===== src/rtl/pe_mac_array_lane.sv =====
// pe_mac_array_lane: LANES-wide signed MAC with a 2-stage pipeline, CHAIN pass-through or local ACCUM groups,
// valid/ready on both sides and optional output saturation.
module pe_mac_array_lane #(
   parameter int IFM_WIDTH  = 8,
   parameter int WGT_WIDTH  = 8,
   parameter int DATA_WIDTH = 16,
   parameter int LANES      = 4,
   parameter int ACC_LEN_W  = 8,
   parameter bit SATURATE   = 1'b1
) (
   input  logic                          clk,
   input  logic                          rst,
   input  logic                          i_in_valid,
   output logic                          o_in_ready,
   input  logic [LANES*IFM_WIDTH-1:0]    i_ifm,
   input  logic [LANES*WGT_WIDTH-1:0]    i_wgt,
   input  logic signed [DATA_WIDTH-1:0]  i_psum_in,
   input  logic                          i_mode,
   input  logic [ACC_LEN_W-1:0]          i_acc_len,
   input  logic                          i_clear,
   output logic                          o_out_valid,
   input  logic                          i_out_ready,
   output logic signed [DATA_WIDTH-1:0]  o_psum_out,
   output logic                          o_sat_flag
);
   localparam int PW    = IFM_WIDTH + WGT_WIDTH;
   localparam int AW0   = PW + $clog2(LANES) + ACC_LEN_W + 1;
   localparam int ACC_W = AW0 > DATA_WIDTH ? AW0 : DATA_WIDTH + 1;
   localparam logic signed [ACC_W-1:0] MAXV = {{(ACC_W-DATA_WIDTH+1){1'b0}}, {(DATA_WIDTH-1){1'b1}}};
   localparam logic signed [ACC_W-1:0] MINV = ~MAXV;
   typedef enum logic {S_IDLE, S_ACC} state_t;
   state_t                       r_state;
   logic [ACC_LEN_W-1:0]         r_len, r_cnt;
   logic                         r_s1_valid, r_s1_first, r_s1_last;
   logic signed [PW-1:0]         r_prod [LANES];
   logic signed [DATA_WIDTH-1:0] r_s1_psum, r_psum_out, w_out;
   logic signed [ACC_W-1:0]      r_acc, w_sum, w_acc_nxt;
   logic                         r_out_valid, r_sat;
   logic                         w_adv, w_acc_in, w_first, w_last, w_s1_chain, w_s2_go, w_hi, w_lo;
   assign w_adv      = !r_out_valid | i_out_ready;
   assign o_in_ready = w_adv & !rst;
   assign w_acc_in   = i_in_valid & o_in_ready;
   assign w_first    = r_state == S_IDLE;
   assign w_last     = w_first ? (!i_mode || i_acc_len <= ACC_LEN_W'(1)) : (r_cnt == r_len - ACC_LEN_W'(1));
   // A self-contained (first & last) beat in stage 1 survives clear; partial ACCUM beats are dropped.
   assign w_s1_chain = r_s1_first & r_s1_last;
   assign w_s2_go    = w_adv & r_s1_valid & (!i_clear | w_s1_chain);
   always_comb begin
      w_sum = '0;
      for (int l = 0; l < LANES; l++) w_sum = w_sum + ACC_W'(r_prod[l]);
   end
   assign w_acc_nxt = (r_s1_first ? ACC_W'(r_s1_psum) : r_acc) + w_sum;
   assign w_hi      = w_acc_nxt > MAXV;
   assign w_lo      = w_acc_nxt < MINV;
   assign w_out     = !SATURATE ? w_acc_nxt[DATA_WIDTH-1:0] :
                      w_hi ? MAXV[DATA_WIDTH-1:0] : w_lo ? MINV[DATA_WIDTH-1:0] : w_acc_nxt[DATA_WIDTH-1:0];
   always_ff @(posedge clk) begin
      if (w_acc_in) begin
         for (int l = 0; l < LANES; l++)
            r_prod[l] <= $signed(i_ifm[l*IFM_WIDTH +: IFM_WIDTH]) * $signed(i_wgt[l*WGT_WIDTH +: WGT_WIDTH]);
         r_s1_psum  <= i_psum_in;
         r_s1_first <= w_first;
         r_s1_last  <= w_last;
      end
   end
   always_ff @(posedge clk or posedge rst) begin
      if (rst) begin
         r_state     <= S_IDLE;
         r_len       <= '0;
         r_cnt       <= '0;
         r_s1_valid  <= 1'b0;
         r_acc       <= '0;
         r_out_valid <= 1'b0;
         r_psum_out  <= '0;
         r_sat       <= 1'b0;
      end else begin
         if (i_clear) begin
            r_state <= S_IDLE;
            r_cnt   <= '0;
         end else if (w_acc_in) begin
            if (w_first && !w_last) begin
               r_state <= S_ACC;
               r_len   <= i_acc_len;
               r_cnt   <= ACC_LEN_W'(1);
            end else if (!w_first) begin
               r_state <= w_last ? S_IDLE : S_ACC;
               r_cnt   <= r_cnt + 1'b1;
            end
         end
         r_s1_valid <= (w_acc_in & !i_clear) | (r_s1_valid & !w_adv & (!i_clear | w_s1_chain));
         if (w_s2_go) r_acc <= w_acc_nxt;
         if (w_s2_go && r_s1_last) begin
            r_out_valid <= 1'b1;
            r_psum_out  <= w_out;
            r_sat       <= w_hi | w_lo;
         end else if (i_out_ready) begin
            r_out_valid <= 1'b0;
         end
      end
   end
   assign o_out_valid = r_out_valid;
   assign o_psum_out  = r_psum_out;
   assign o_sat_flag  = r_sat;
endmodule


===== config.mk =====
export PLATFORM = asap7
export DESIGN_NAME = pe_mac_array_lane
export DESIGN_NICKNAME = d
export VERILOG_FILES = /design/src/rtl/pe_mac_array_lane.sv
export SDC_FILE = /design/constraint.sdc
export NUM_CORES = 1
export LEC_CHECK = 0
export BUFFER_PORTS_ARGS = -buffer_cell BUFx2_ASAP7_75t_R
export CORE_AREA = 2 2 35.5 35.7
export CORNER = BC
export CTS_CLUSTER_DIAMETER = 10
export DETAILED_ROUTE_END_ITERATION = 7
export DIE_AREA = 0 0 37.5 37.7
export SLEW_MARGIN = 20
export SYNTH_ARGS = -nofsm -noshare
export SYNTH_HDL_FRONTEND = slang
export SYNTH_SLANG_ARGS = --single-unit

===== constraint.sdc =====
# times in ps, capacitances in fF
create_clock -name clk -period 910 [get_ports clk]
set_input_delay 273 -clock clk [delete_from_list [all_inputs] [get_ports clk]]
set_output_delay 273 -clock clk [all_outputs]
set_load 2 [all_outputs]

==> results.py, run 1 <==
metrics = {
    "floorplanning": {
        "die_w_um": 37.5,
        "die_y_um": 37.7,
        "core_mm2": 0.00112,
        "start_util_pct": 24.8,
        "dieArea_mm2": 0.00141,
        "rows": 124,
        "io_pins": 113,
    },
    "worst_setup_path": {
        "arrival_ps": 814,
        "worst-path-max-fanout": 17,
        "slowest_delay_ps": 52,
        "r2r_slack_ps": 204,
        "path_cells": "BUFx2, INVx1, OA211x2, OR2x2, FAx1, XOR2x2, FAx1, FAx1, INVx1, MAJx2, MAJx2, MAJx2, MAJx2, INVx1, FAx1, INVx1, FAx1, MAJx2, MAJx2, XNOR2x2, XNOR2x2, NAND2x1, OA21x2",
        "critPathBufInv": 5,
        "critPathLaunch": "i_wgt[24]",
        "critPathSlowestCell": "FAx1",
        "reg2regPathDepth": 19,
        "crit_type": "in2reg",
        "worstSetupStartpointType": "input port",
        "required_ps": 958,
        "crit_path_frequent_cell": "MAJx2",
        "critPathTopFamily": "adder cells",
        "r2r_start": "r_s1_first",
        "endpoint_kind": "register",
        "path_depth": 23,
    },
    "placement": {
        "dp_hpwl_mm": 4.85,
        "place.gp.congestion": 0.568,
        "io_buffers": 112,
    },
    "global_routing": {
        "grt_usage_pct": 4.98,
        "grt_pass1_vias": 16800,
        "grt_overflow": 0,
        "grt_pass1_wl_mm": 9.13,
        "grt_max_degree": 64,
    },
    "sta": {
        "final_hold_viol_count": 0,
        "final_max_slew_viol_count": 0,
        "max_freq_mhz": 1310,
        "setup_viol": 0,
        "worst_pin_slew_ps": 224,
        "grt_setup_unrepaired": "false",
        "period_needed_ps": 766,
        "fin_crit_sh_pct": 84.2,
        "fin_skew_ps": 10.8,
        "relSlewSlack_pct": 30.0,
        "setup_tns_ps": 0,
    },
    "detailed_routing": {
        "post_drt_wl_per_cell_um": 2.11,
        "vias_per_cell": 6.67,
        "dr_total_vias": 18400,
        "drt_iter0_markers": 448,
        "wirelength_mm": 5.83,
        "postRouteAntennaNets": 0,
        "drc": 0,
        "first_pass_iters": 4,
    },
    "synthesis": {
        "ys_seq_elements": 145,
        "synth-main-ff-cell": "DFFHQNx1",
        "synth_top_area_share_pct": 19.5,
        "async_reset_ff_share_pct": 43.4,
        "ys_warn_count": 1,
        "synth_cells": 2351,
        "syn_area_per_cell_um2": 0.118,
        "synth_common_cells": "512 x INVx1, 265 x FAx1, 221 x AND2x2",
        "synthTopCellsByArea": "FAx1 19%, DFFHQNx1 8.6%, DFFASRHQNx1 8.6%",
        "yosysSeqAreaShare_pct": 17.2,
        "synth.most_common_cell": "INVx1",
        "synth_area_um2": 278,
        "synth_area_leader_cell": "FAx1",
        "synth_cell_types": 43,
    },
    "final_layout": {
        "drive_gt1_share_pct": 38.6,
        "seq_area_um2": 47.8,
        "antenna_cells": 0,
        "multi_input_area_um2": 199,
        "fin_nets": 2793,
        "n_fill_cell": 5088,
        "area_growth_pct": 6.83,
    },
    "clock_tree": {
        "clock_latency_ps": 65,
        "clock_sinks": 145,
        "cts_hold_buf": 0,
        "cts_tree": "done",
        "post-cts-setup-buffer-count": 0,
        "clockBufferDepth": 2,
        "clk_pin_slew_worst_paths_ps": 12,
        "root_buffer": "BUFx8",
        "cts_buffers": 17,
        "cts_resized": 0,
        "h-tree-depth": 4,
    },
    "run_status": {
        "status": "finished, final reports clean",
    },
    "job": {
        "max_cap_violations": 0,
    },
    "worst_hold_path": {
        "min_from": "r_prod[1][1]",
        "hp-class": "reg2reg",
        "worstHoldPathCells": 1,
    },
}
[layout by cell type, fill, tap and decap left out, types with 32 or more instances in the layout]
master and instances:
DFFHQNx1 82, INVx1 511, MAJx2 76, BUFx2 113
TIEHIx1 63, OA21x2 153, OR3x1 33, XNOR2x2 146
OR2x2 49, NAND2x1 177, FAx1 265, AND4x1 32
OA211x2 56, AND3x1 57, XOR2x2 63, NOR2x1 51
AND2x2 221, DFFASRHQNx1 63, AO21x1 82
[final cells by class]
type	instances	share of cell area, %
Multi-Input combinational cell	1577	67.0
Clock buffer	20	1.95
Tap cell	311	3.05
Clock inverter	12	0.540
Timing Repair Buffer	118	2.93
Inverter	512	7.54
Tie cell	63	0.928
Sequential cell	145	16.1
[sequential cells by signal (all words and copies together), names as in the netlist]
name and flops:
r_state 1, r_len 8, r_acc 27, r_s1_last 1, o_sat_flag 1, r_prod 64
r_s1_psum 16, o_out_valid 1, r_cnt 8, r_s1_valid 1, r_s1_first 1, o_psum_out 16
[kinds of logic (layout without fill, tap and decap cells)]
kind of cell	after synthesis	after routing	synth area share [%]
adder cells (fa/ha/maj)	341	341	23.0
buffers and inverters	628	662	11.3
other	1	63	0.0157
AO/OA/AOI/OAI	380	380	15.5
AND/OR/NAND/NOR	643	643	20.7
flip-flops	145	145	17.2
XOR/XNOR	213	213	12.3
[layer usage]
layer	vias up	routed length, µm	track usage [%]
M7	-	0	0
M6	0	0	0
M5	0	149	1.15
M4	68	520	1.23
M3	817	2630	8.96
M2	10700	2530	13.0
M1	6787	-	-
[final timing paths]
kind | to
min in group asynchronous | o_psum_out[1]
worst max register to register | o_psum_out[0]
max in group asynchronous | r_acc[22]
worst max-delay path | r_prod[3][14]
worst min-delay path | r_prod[1][1]
worst min register to register | r_prod[1][1]
[through the flow]
stage | std cells | utilization (%) | instance area [µm²] | worst slack (ps) | hold slack [ps]
global placement | 2726 | 25.9 | 290 | 89.5 | 36.5
detailed placement | 2726 | 25.9 | 290 | 81.7 | 37.7
global route | 2758 | 26.5 | 297 | 126 | 39.2
floorplan | 2413 | - | 281 | 116 | 35.1
CTS | 2758 | 26.5 | 297 | 150 | 38.0
finish | 2758 | 26.5 | 297 | 144 | 37.8
Power of run 1 is left out: the tool's default activity adds up to more than one toggle a clock period on the data nets, which glitch-free logic cannot reach.
==> run 2, diff against run 1 <==
==> constraint.sdc (replaced) <==
# times in ps, capacitances in fF
create_clock -name clk -period 770 [get_ports clk]
set_input_delay 231 -clock clk [delete_from_list [all_inputs] [get_ports clk]]
set_output_delay 231 -clock clk [all_outputs]
set_load 2 [all_outputs]
==> run 2 against run 1 <==
- die area unchanged
- highest routed layer unchanged
- utilization increased by 0.25 points
- non-clock buffer count rose by 30
- via count about the same
==> results.py, run 2 (same netlist as run 1, synthesis figures left out) <==
metrics = {
    "final_layout": {
        "drive_gt1_share_pct": 39.4,
        "antenna_cells": 0,
        "reg_top3": "r_prod x64, r_acc x27",
        "regMostFlops": "r_prod",
        "n_fill_cell": 5047,
        "area_growth_pct": 7.83,
        "fin_nets": 2823,
        "mostFrequentLayoutCells": "511 x INVx1, 265 x FAx1, 221 x AND2x2",
        "largest_reg_flops": 64,
        "layout_commonest_cell": "INVx1",
    },
    "clock_tree": {
        "clk_pin_slew_worst_paths_ps": 12,
        "post-cts-setup-buffer-count": 0,
        "root_buffer": "BUFx8",
        "cts_resized": 0,
        "clockBufferDepth": 2,
        "h-tree-depth": 4,
        "clock_sinks": 145,
        "cts_tree": "done",
        "cts_hold_buf": 0,
        "clock_latency_ps": 70,
        "cts_buffers": 17,
    },
    "worst_setup_path": {
        "endpoint_kind": "register",
        "arrival_ps": 747,
        "required_ps": 825,
        "worst-path-max-fanout": 10,
        "worstSetupStartpointType": "input port",
        "crit_type": "in2reg",
        "r2r_slack_ps": 109,
        "reg2regPathDepth": 18,
        "r2r-end": "o_psum_out[9]",
        "r2r_start": "r_s1_first",
    },
    "detailed_routing": {
        "vias_per_cell": 6.60,
        "post_drt_wl_per_cell_um": 2.10,
        "postRouteAntennaNets": 0,
        "wl_m4_um": 481,
        "wl_m3_mm": 2.70,
        "first_pass_iters": 4,
        "drt_iter0_markers": 490,
        "drc": 0,
        "dr_total_vias": 18400,
        "wirelength_mm": 5.87,
        "m2_length_mm": 2.54,
    },
    "placement": {
        "io_buffers": 112,
        "place.gp.congestion": 0.568,
        "pre_cts_slack_ps": 10.3,
        "dp_hpwl_mm": 4.92,
    },
    "global_routing": {
        "grt_pass1_wl_mm": 9.26,
        "grt_max_degree": 64,
        "grt_usage_pct": 5.04,
        "grt_overflow": 0,
        "grt_pass1_vias": 17200,
    },
    "sta": {
        "fin_ws_ps": 78.2,
        "grt_setup_unrepaired": "false",
        "worst_pin_slew_ps": 236,
        "setup_viol": 0,
        "fin_skew_ps": 17.1,
        "fin_crit_sh_pct": 89.8,
        "max_freq_mhz": 1450,
        "period_needed_ps": 692,
        "final_max_slew_viol_count": 0,
        "setup_tns_ps": 0,
        "relSlewSlack_pct": 26.2,
        "final_hold_viol_count": 0,
    },
    "worst_hold_path": {
        "hp-class": "reg2reg",
        "worstHoldPathCells": 1,
        "min_from": "r_prod[1][1]",
        "min_to": "r_prod[1][1]",
    },
    "floorplanning": {
        "start_util_pct": 24.8,
        "io_pins": 113,
        "rows": 124,
        "dieArea_mm2": 0.00141,
        "die_w_um": 37.5,
        "core_mm2": 0.00112,
        "die_y_um": 37.7,
    },
    "job": {
        "max_cap_violations": 0,
    },
    "run_status": {
        "status": "finished, final reports clean",
    },
}
run 2: worst max path at each step:
stage | endpoint | slack, ps | start | cells after the start
CTS | r_prod[2][14] | 75 | i_wgt[16] | 24
floorplan | r_prod[3][14] | 18 | i_ifm[31] | 23
detailed placement | r_prod[3][14] | 10 | i_ifm[25] | 23
global route | r_prod[3][14] | 60 | i_ifm[25] | 23
global placement | r_prod[3][14] | 15 | i_wgt[25] | 23
finish | r_prod[2][14] | 78 | i_wgt[16] | 24
run 2: layout make-up:
type	count	area [µm²]	share of cell area, %
repair buffers	148	11.4	3.81
clock buffers	20	6.25	2.09
clock inverters	12	1.20	0.399
inverters	512	22.4	7.47
multi-input cells	1577	199	66.3
tie cells	63	2.76	0.919
well taps	311	9.07	3.02
flip-flops and latches	145	47.8	15.9
run 2: through the flow:
stage               cells  cell area, µm²  hold WS (ps)  utilization (%)
CTS                  2788             300          39.2             26.8
global placement     2756             292          38.1             26.1
finish               2788             300          38.9             26.8
global route         2788             300          40.4             26.8
floorplan            2413             281          35.1                -
detailed placement   2756             292          38.9             26.1
run 2: critical path, cell delays in order:
cell and delay (ps):
BUFx2 20, INVx1 20, OA211x2 27, OR2x2 19, FAx1 45, XNOR2x2 34, XOR2x2 21, AND2x2 17
FAx1 15, INVx1 12, FAx1 16, INVx1 16, FAx1 24, INVx1 12, MAJx2 23, MAJx2 21
FAx1 21, INVx1 13, FAx1 27, MAJx2 27, MAJx2 17, XOR2x2 24, XNOR2x2 24, OA21x2 16
run 2: per-layer routing:
metal | GRT usage, % | vias to the layer above | share of wire, %
M1 | - | 6845 | -
M2 | 13.0 | 10700 | 43
M7 | 0 | - | 0
M3 | 9.26 | 780 | 46
M6 | 0 | 0 | 0
M5 | 1.11 | 0 | 2.4
M4 | 1.18 | 61 | 8.2
Power of run 2 is left out for the same reason.
==> run 3, diff against run 2 <==
--- a/config.mk
+++ b/config.mk
@@ -6,11 +6,12 @@
 export NUM_CORES = 1
 export LEC_CHECK = 0
 export BUFFER_PORTS_ARGS = -buffer_cell BUFx2_ASAP7_75t_R
-export CORE_AREA = 2 2 35.5 35.7
+export CORE_AREA = 2 2 23.2 23.4
 export CORNER = BC
 export CTS_CLUSTER_DIAMETER = 10
 export DETAILED_ROUTE_END_ITERATION = 7
-export DIE_AREA = 0 0 37.5 37.7
+export DIE_AREA = 0 0 25.2 25.4
+export PLACE_DENSITY = 0.83
 export SLEW_MARGIN = 20
 export SYNTH_ARGS = -nofsm -noshare
 export SYNTH_HDL_FRONTEND = slang
==> run 3 against run 2 <==
- sequential share of layout area is 0.44 points higher
- global-route usage rose by 4.7 points
- setup slack lost 19 ps
- clock skew down 13 ps
- first-iteration DRC count up 25%
- final cell count down 6.2%
- hold slack got worse by 1.5 ps
- flip-flop and latch count is the same
- cell area decreased by 2.7%
==> results.py, run 3 (same netlist as run 1, synthesis figures left out) <==
metrics = {
    "run_status": {
        "status": "finished, final reports clean",
    },
    "floorplanning": {
        "io_pins": 113,
        "dieArea_um2": 640,
        "die_w_um": 25.2,
        "core_um2": 445,
        "start_util_pct": 62.5,
        "die_y_um": 25.4,
        "rows": 78,
    },
    "detailed_routing": {
        "wl_m4_um": 592,
        "vias_per_cell": 7.03,
        "post_drt_wl_per_cell_um": 1.95,
        "top_layer": "M6",
        "wl_m3_mm": 2.68,
        "m2_length_mm": 1.73,
        "dr_total_vias": 18400,
        "first_pass_iters": 4,
        "wirelength_mm": 5.11,
        "drc": 0,
        "drt_iter0_markers": 614,
        "postRouteAntennaNets": 0,
    },
    "worst_setup_path": {
        "crit_type": "in2reg",
        "critPathSlowestCell": "FAx1",
        "worst-path-max-fanout": 10,
        "crit_path_frequent_cell": "MAJx2",
        "endpoint_kind": "register",
        "arrival_ps": 761,
        "slowest_delay_ps": 51,
        "path_cells": "BUFx2, INVx1, OA211x2, OR2x2, FAx1, XOR2x2, FAx1, FAx1, INVx1, MAJx2, MAJx2, MAJx2, MAJx2, INVx1, FAx1, INVx1, FAx1, MAJx2, MAJx2, XNOR2x2, XNOR2x2, NAND2x1, OA21x2",
        "r2r_slack_ps": 97,
        "worstSetupStartpointType": "input port",
        "required_ps": 821,
    },
    "final_layout": {
        "regMostFlops": "r_prod",
        "antenna_cells": 0,
        "drive_gt1_share_pct": 38.9,
        "layout_commonest_cell": "INVx1",
        "mostFrequentLayoutCells": "511 x INVx1, 265 x FAx1, 221 x AND2x2",
        "reg_top3": "r_prod x64, r_acc x27",
        "fin_nets": 2805,
        "area_growth_pct": 4.97,
        "final_util_pct": 65.6,
        "largest_reg_flops": 64,
    },
    "placement": {
        "place.gp.congestion": 0.580,
        "dp_hpwl_mm": 4.30,
        "io_buffers": 112,
    },
    "clock_tree": {
        "clock_latency_ps": 63,
        "root_buffer": "BUFx4",
        "clk_pin_slew_worst_paths_ps": 12,
        "h-tree-depth": 4,
        "cts_tree": "done",
        "cts_hold_buf": 0,
        "cts_resized": 0,
        "cts_buffers": 17,
        "post-cts-setup-buffer-count": 0,
        "clockBufferDepth": 2,
        "clock_sinks": 145,
    },
    "sta": {
        "setup_viol": 0,
        "setup_tns_ps": 0,
        "final_hold_viol_count": 0,
        "worst_pin_slew_ps": 211,
        "period_needed_ps": 710,
        "final_max_slew_viol_count": 0,
        "relSlewSlack_pct": 34.1,
        "fin_crit_sh_pct": 92.3,
        "grt_setup_unrepaired": "false",
        "max_freq_mhz": 1410,
        "fin_skew_ps": 4.15,
    },
    "worst_hold_path": {
        "hp-class": "reg2reg",
    },
    "global_routing": {
        "grt_max_degree": 64,
        "grt_usage_pct": 9.73,
        "grt_pass1_vias": 17800,
        "grt_overflow": 0,
        "grt_pass1_wl_mm": 8.51,
    },
    "job": {
        "max_cap_violations": 0,
    },
}
## run 3: worst paths after layout
check,cells past startpoint,to,start
max in group asynchronous,2,o_sat_flag,rst
hold / removal,1,r_prod[1][1],r_prod[1][1]
setup reg to reg,19,o_psum_out[0],r_s1_first
setup / recovery,23,r_prod[3][14],i_wgt[24]
min in group asynchronous,2,r_cnt[1],rst
hold reg to reg,1,r_prod[1][1],r_prod[1][1]
## run 3: routing by layer
| metal | up-vias | track usage (%) |
|---|---|---|
| M7 | - | 0 |
| M6 | 0 | 0 |
| M5 | 4 | 1.58 |
| M4 | 97 | 2.10 |
| M3 | 1087 | 20.8 |
| M2 | 10400 | 22.6 |
| M1 | 6809 | - |
## run 3: cell type report
cell class	instances	area, µm²
multi-input combinational	1577	199
timing repair buffer	130	9.86
tap	156	4.55
tie	63	2.76
sequential	145	47.8
fill	2237	153
clock buffer	23	4.56
clock inverter	9	1.01
inverter	512	22.4
## run 3: worst max-delay path, delay by kind of cell
family	cells	cell delay, ps
compound gates	2	44
simple gates	2	26
xor+xnor	3	78
buf+inv	5	80
fa+ha+maj	11	298
## run 3: stage by stage
stage	setup WS [ps]	area [µm²]	std cells	hold WS [ps]
2_1_floorplan	18.2	281	2413	35.1
3_3_place_gp	3.15	286	2583	36.2
3_5_place_dp	-8.41	286	2583	37.2
4_1_cts	59.0	292	2615	37.4
5_1_grt	42.0	292	2615	38.3
6_report	59.7	292	2615	37.4
Power of run 3 is left out for the same reason.
